[src/rtl/uart_rx.sv]
// UART receiver: 2-flop synchronized input, mid-bit sampling, one-byte holding register.
// Optional even-parity support is compiled in when UART_RX_PARITY_EN is defined.
module uart_rx #(
  parameter int CLKS_PER_BIT = 16
) (
  input  logic       clk,
  input  logic       reset_i,
  input  logic       rx_i,
  output logic [7:0] data_o,
  output logic       valid_o,
  input  logic       ready_i,
  output logic       frame_err_o,
  output logic       overrun_o,
  output logic       parity_err_o
);

  localparam int CW = $clog2(CLKS_PER_BIT);
  localparam logic [CW-1:0] HALF_LOAD = CW'(CLKS_PER_BIT / 2 - 1);
  localparam logic [CW-1:0] FULL_LOAD = CW'(CLKS_PER_BIT - 1);
  localparam logic [CW-1:0] CNT_ONE   = CW'(1);

`ifdef UART_RX_PARITY_EN
  typedef enum logic [2:0] {S_IDLE, S_START, S_DATA, S_PARITY, S_STOP, S_WAIT_IDLE} state_t;
`else
  typedef enum logic [2:0] {S_IDLE, S_START, S_DATA, S_STOP, S_WAIT_IDLE} state_t;
`endif

  state_t          state, state_next;
  logic [CW-1:0]   cnt, cnt_next;
  logic [2:0]      idx, idx_next;
  logic [7:0]      shift, shift_next;
  logic            rx_meta, rx_s;
  logic [1:0]      prime;
  logic            armed;
  logic            byte_done, done_next;
  logic            ferr_next;

  // Both synchronizer flops reset to the idle level so reset never looks like a start bit.
  always_ff @(posedge clk or negedge reset_i) begin
    if (!reset_i) begin
      rx_meta <= 1'b1;
      rx_s    <= 1'b1;
    end else begin
      // NOTE: non-blocking assignments keep every flop sampling pre-edge values.
      rx_meta <= rx_i;
      rx_s    <= rx_meta;
    end
  end

  // rx_s only reflects the real line two edges after reset; a start is accepted
  // only once the line has been seen high, so a low line at release is ignored.
  always_ff @(posedge clk or negedge reset_i) begin
    if (!reset_i) begin
      prime <= 2'b00;
      armed <= 1'b0;
    end else begin
      prime <= {prime[0], 1'b1};
      if (prime[1] && rx_s) armed <= 1'b1;
    end
  end

`ifdef UART_RX_PARITY_EN
  logic parity_bad, pbad_next;
  logic perr_next, parity_err_r;
  assign parity_err_o = parity_err_r;
`else
  assign parity_err_o = 1'b0;
`endif

  always_comb begin
    // NOTE: every output of this block gets a default first so no latch is inferred.
    state_next = state;
    cnt_next   = cnt;
    idx_next   = idx;
    shift_next = shift;
    done_next  = 1'b0;
    ferr_next  = 1'b0;
`ifdef UART_RX_PARITY_EN
    pbad_next  = parity_bad;
    perr_next  = 1'b0;
`endif
    case (state)
      S_IDLE: begin
        if (armed && !rx_s) begin
          state_next = S_START;
          cnt_next   = HALF_LOAD;
        end
      end
      S_START: begin
        if (cnt == '0) begin
          if (rx_s) begin
            state_next = S_IDLE;
          end else begin
            state_next = S_DATA;
            cnt_next   = FULL_LOAD;
            idx_next   = 3'd0;
`ifdef UART_RX_PARITY_EN
            pbad_next  = 1'b0;
`endif
          end
        end else begin
          cnt_next = cnt - CNT_ONE;
        end
      end
      S_DATA: begin
        if (cnt == '0) begin
          shift_next = {rx_s, shift[7:1]};
          cnt_next   = FULL_LOAD;
          idx_next   = idx + 3'd1;
          if (idx == 3'd7) begin
`ifdef UART_RX_PARITY_EN
            state_next = S_PARITY;
`else
            state_next = S_STOP;
`endif
          end
        end else begin
          cnt_next = cnt - CNT_ONE;
        end
      end
`ifdef UART_RX_PARITY_EN
      S_PARITY: begin
        if (cnt == '0) begin
          if (rx_s != ^shift) begin
            perr_next = 1'b1;
            pbad_next = 1'b1;
          end
          cnt_next   = FULL_LOAD;
          state_next = S_STOP;
        end else begin
          cnt_next = cnt - CNT_ONE;
        end
      end
`endif
      S_STOP: begin
        if (cnt == '0) begin
          if (rx_s) begin
            state_next = S_IDLE;
`ifdef UART_RX_PARITY_EN
            done_next  = !parity_bad;
`else
            done_next  = 1'b1;
`endif
          end else begin
            ferr_next  = 1'b1;
            state_next = S_WAIT_IDLE;
          end
        end else begin
          cnt_next = cnt - CNT_ONE;
        end
      end
      S_WAIT_IDLE: begin
        if (rx_s) state_next = S_IDLE;
      end
      default: state_next = S_IDLE;
    endcase
  end

  always_ff @(posedge clk or negedge reset_i) begin
    if (!reset_i) begin
      state       <= S_IDLE;
      cnt         <= '0;
      idx         <= 3'd0;
      shift       <= 8'h00;
      byte_done   <= 1'b0;
      frame_err_o <= 1'b0;
`ifdef UART_RX_PARITY_EN
      parity_bad   <= 1'b0;
      parity_err_r <= 1'b0;
`endif
    end else begin
      state       <= state_next;
      cnt         <= cnt_next;
      idx         <= idx_next;
      shift       <= shift_next;
      byte_done   <= done_next;
      frame_err_o <= ferr_next;
`ifdef UART_RX_PARITY_EN
      parity_bad   <= pbad_next;
      parity_err_r <= perr_next;
`endif
    end
  end

  // Holding register: a completed byte loads when empty or drained on the same edge.
  always_ff @(posedge clk or negedge reset_i) begin
    if (!reset_i) begin
      data_o    <= 8'h00;
      valid_o   <= 1'b0;
      overrun_o <= 1'b0;
    end else begin
      overrun_o <= 1'b0;
      if (byte_done) begin
        if (!valid_o || ready_i) begin
          data_o  <= shift;
          valid_o <= 1'b1;
        end else begin
          overrun_o <= 1'b1;
        end
      end else if (valid_o && ready_i) begin
        valid_o <= 1'b0;
      end
    end
  end

endmodule

[config.mk]
export PLATFORM = asap7
export DESIGN_NAME = uart_rx
export DESIGN_NICKNAME = d
export VERILOG_FILES = /design/src/rtl/uart_rx.sv
export SDC_FILE = /design/constraint.sdc
export NUM_CORES = 1
export LEC_CHECK = 0
export BUFFER_PORTS_ARGS = -buffer_cell BUFx2_ASAP7_75t_R
export CORE_AREA = 2.5 2.5 9.6 9.8
export CORNER = BC
export CTS_BUF_LIST = BUFx8_ASAP7_75t_R
export DETAILED_ROUTE_END_ITERATION = 10
export DIE_AREA = 0 0 12.1 12.3
export HOLD_SLACK_MARGIN = 8.0
export PLACE_DENSITY = 0.72
export SLEW_MARGIN = 20
export SYNTH_ARGS = -nofsm -noshare
export SYNTH_HDL_FRONTEND = slang
export SYNTH_SLANG_ARGS = --single-unit
[constraint.sdc]
# times in ps, capacitances in fF
create_clock -name clk -period 153 [get_ports clk]
set_input_delay 7.65 -clock clk [delete_from_list [all_inputs] [get_ports clk]]
set_output_delay 7.65 -clock clk [all_outputs]
set_load 1 [all_outputs]
==> qor.tcl <==
set qor(status) {complete, but fails checks}
set qor(violations_in_the_final_reports) {negative setup slack}
set qor(root_buffer) {BUFx8_ASAP7_75t_R}
set qor(core_um2) 49.28
set qor(power.share.switching_pct) 35.78
set qor(synth_warnings) 1
set qor(period_share_pct) 106.6
set qor(grt_usage_pct) 3.545
set qor(switching_power_uw) 492.7
set qor(setup-violations-final) 6
set qor(drive_gt1_share_pct) 35.29
set qor(post-place-ws_ps) -7.551
set qor(arrival_ps) 186
set qor(m3_wirelength_um) 217
set qor(pin_count_of_the_biggest_net_entering_global_routing) 23
set qor(rows) 26
set qor(die_area_um2) 148.8
set qor(critical_path_maximum_fanout) 6
set qor(rsz0062_at_grt) {true}
set qor(share_comb_of_total_power_pct) 42.2
set qor(i_o_pins) 16
set qor(yosys.cell_types.count) 28
set qor(drt-vias-per-instance) 5.621
set qor(routed_wl_um) 419
set qor(synth_area_leader_cell) {DFFASRHQNx1_ASAP7_75t_R}
set qor(layout_common_cells) {36 x TIEHIx1_ASAP7_75t_R, 35 x DFFASRHQNx1_ASAP7_75t_R, 24 x INVx1_ASAP7_75t_R, 24 x BUFx2_ASAP7_75t_R, 17 x OA21x2_ASAP7_75t_R}
set qor(share_clk_of_total_power_pct) 21.8
set qor(timing.hold.worst.class) {input port to async pin}
set qor(placed_cell_area_um2) 29.55
set qor(area_delta_synth_final_pct) 30.95
set qor(finalMaxSlewViolations) 0
set qor(clock_path_buffers) 2
set qor(clock_tree_from_tritoncts) {built}
set qor(yosys_register_bits) 35
set qor(gp_congestion) 0.5084
set qor(vias) 1630
set qor(internal_power_uw) 884.2
set qor(wl_per_cell_um) 1.445
set qor(initial_core_util_pct) 49.23
set qor(postLayoutCoreUtil_pct) 64.47
set qor(synth_sequential_area_ratio_pct) 54.69
set qor(worst_slew_margin_rel_pct) 82.69
set qor(setup_tns_ps) -40.31
set qor(finish.net_count) 241
set qor(detail_route.first_pass.iterations) 3
set qor(die_width_um) 12.10
set qor(layout_commonest_cell) {TIEHIx1_ASAP7_75t_R}
set qor(power_leakage_nw) 15.90
set qor(endpoints_failing_hold) 0
set qor(cellPowerDensity_mw_per_mm2) 43340
set qor(n_fill_cell) 271
set qor(worst_setup_path_end_kind) {flip-flop}
set qor(detailedRoute.firstIterationViolations) 61
set qor(max_clock_freq_mhz) 6132
set qor(diodes_inserted) 0
set qor(postRouteAntennaNets) 0
set qor(netlist_area_um2) 24.26
set qor(clock_skew_after_layout_ps) 2.246
set qor(global_route.overflow_total) 0
set qor(shortest_clock_period_the_worst_path_allows_after_layout_ps) 163.1
set qor(first_global_vias) 1500
set qor(worstSetupPathType) {flip-flop to flip-flop}
set qor(setup_ws_ps) -10.09
set qor(post_route_cell_area_um2) 31.77
set qor(syn-instance-count) 158
set qor(drv.max_cap_violation_count) 0
set qor(synth_area_per_cell_um2) 0.1536
set qor(peakVddDrop_uv) 9000
set qor(power.sequential.fraction_pct) 36.0
set qor(floorplan.die.height_um) 12.30
set qor(post-layout-total-power_mw) 1.377
set qor(actual_transition_at_the_worst_max_transition_pin_ps) 55.39
set qor(grt_first_pass_wirelength_um) 691
set qor(synth_area_leaders) {DFFASRHQNx1_ASAP7_75t_R 55%, OA21x2_ASAP7_75t_R 7.2%, AOI21x1_ASAP7_75t_R 4.8%}
set qor(timing.reg2reg.worst_path_depth) 6
set qor(drc) 0
set qor(startpoint_type) {flip-flop}
set qor(wl_m2_um) 159
set qor(path_clk_slew_ps) 13
set qor(cts_made_buffers) 5
set qor(cts_num_sinks) 35
set qor(htree_num_levels) 2
set qor(m4_wirelength_um) 31
set qor(dr.max_layer_used) {M5}
set qor(worstPathRequired_ps) 176
set qor(place.port_buffers) 14
set qor(skew_pair_late_insertion_delay_ps) 37
set qor(detailed_place_hpwl_um) 308.5
set qor(synth_top_area_share_pct) 54.69
critical path, cell delays in order, from the launching register on:
cell and delay, ps:
DFFASRHQNx1_ASAP7_75t_R 46, BUFx6f_ASAP7_75t_R 19, NAND2x2_ASAP7_75t_R 11, OA31x2_ASAP7_75t_R 22, AO22x2_ASAP7_75t_R 22, AO21x1_ASAP7_75t_R 13
AND2x2_ASAP7_75t_R 14
cell type report:
type / instances / area, µm² / share of cell area (%)
clock inverter: 3 / 0.2770 / 0.8720
tie: 37 / 1.618 / 5.094
sequential: 35 / 13.27 / 41.76
inverter: 26 / 1.181 / 3.717
multi-input combinational: 86 / 9.010 / 28.36
clock buffer: 5 / 0.8748 / 2.754
tap: 52 / 1.516 / 4.773
timing repair buffer: 46 / 4.024 / 12.67
state kept, by name, indices dropped and copies added, names as in the netlist:
| register | count |
|---|---|
| rx_s | 1 |
| state | 3 |
| frame_err_o | 1 |
| idx | 3 |
| valid_o | 1 |
| armed | 1 |
| data_o | 8 |
| overrun_o | 1 |
| shift | 8 |
| byte_done | 1 |
| prime | 2 |
| rx_meta | 1 |
| cnt | 4 |
timing repair:
| item | in CTS | in global routing |
|---|---|---|
| pin swaps | 2 | 2 |
| setup buffers | 1 | 0 |
| gates resized for setup | 4 | 2 |
| hold endpoints to repair | 16 | 0 |
| hold buffers | 10 | 0 |
| setup endpoints to repair | 14 | 17 |
cell usage after synthesis:
master,n
INVx2_ASAP7_75t_R,1
AO32x1_ASAP7_75t_R,1
OR3x1_ASAP7_75t_R,3
AO221x1_ASAP7_75t_R,1
NAND2x1_ASAP7_75t_R,13
BUFx6f_ASAP7_75t_R,4
AND4x2_ASAP7_75t_R,1
BUFx3_ASAP7_75t_R,2
BUFx2_ASAP7_75t_R,3
AOI21x1_ASAP7_75t_R,10
AND4x1_ASAP7_75t_R,1
NOR3x1_ASAP7_75t_R,1
AO21x2_ASAP7_75t_R,1
TIEHIx1_ASAP7_75t_R,1
AOI211x1_ASAP7_75t_R,1
NAND2x2_ASAP7_75t_R,1
OR4x1_ASAP7_75t_R,1
OA21x2_ASAP7_75t_R,17
AO22x2_ASAP7_75t_R,1
OA31x2_ASAP7_75t_R,1
AND2x2_ASAP7_75t_R,4
DFFASRHQNx1_ASAP7_75t_R,35
INVx1_ASAP7_75t_R,25
TIELOx1_ASAP7_75t_R,1
NOR2x1_ASAP7_75t_R,5
AND3x1_ASAP7_75t_R,12
AO21x1_ASAP7_75t_R,6
OAI21x1_ASAP7_75t_R,5
power by group through the flow:
stage	Clock, mW	Combinational, mW	Sequential [mW]
2_1_floorplan	0	0.420	0.505
3_3_place_gp	0	0.543	0.501
3_5_place_dp	0	0.552	0.503
4_1_cts	0.304	0.575	0.496
5_1_grt	0.313	0.610	0.502
6_report	0.299	0.581	0.496
routing by layer:
metal / vias to the layer above / track usage, %
M7: - / 0
M6: 0 / 0
M5: 0 / 1.236
M4: 13 / 1.482
M3: 71 / 7.204
M2: 916 / 7.277
M1: 630 / -
final timing paths:
| path | start | slack, ps | to |
|---|---|---|---|
| max | state[1]$_DFFE_PN0P_ | -10 | state[0]$_DFFE_PN0P_ |
| min | reset_i | 10 | shift[7]$_DFFE_PN0P_ |
| max reg2reg | state[1]$_DFFE_PN0P_ | -10 | state[0]$_DFFE_PN0P_ |
| min reg2reg | prime[0]$_DFF_PN0_ | 30 | prime[1]$_DFF_PN0_ |
| max in group asynchronous | reset_i | 114 | rx_meta$_DFF_PN1_ |
| min in group clk | ready_i | 11 | overrun_o$_DFF_PN0_ |
cells by family after synthesis:
| group | share of synthesized area (%) |
|---|---|
| AO/OA/AOI/OAI | 20.25 |
| AND/OR/NAND/NOR | 15.93 |
| flip-flops | 54.69 |
| buffers and inverters | 8.774 |
| other | 0.3606 |
per-stage QoR:
step	hold slack [ps]	instances
global placement	8.962	271
CTS	10.20	290
global route	11.74	290
floorplan	-18.14	193
detailed placement	8.831	271
finish	9.912	290
No activity file was read; power rests on OpenSTA's default activity.
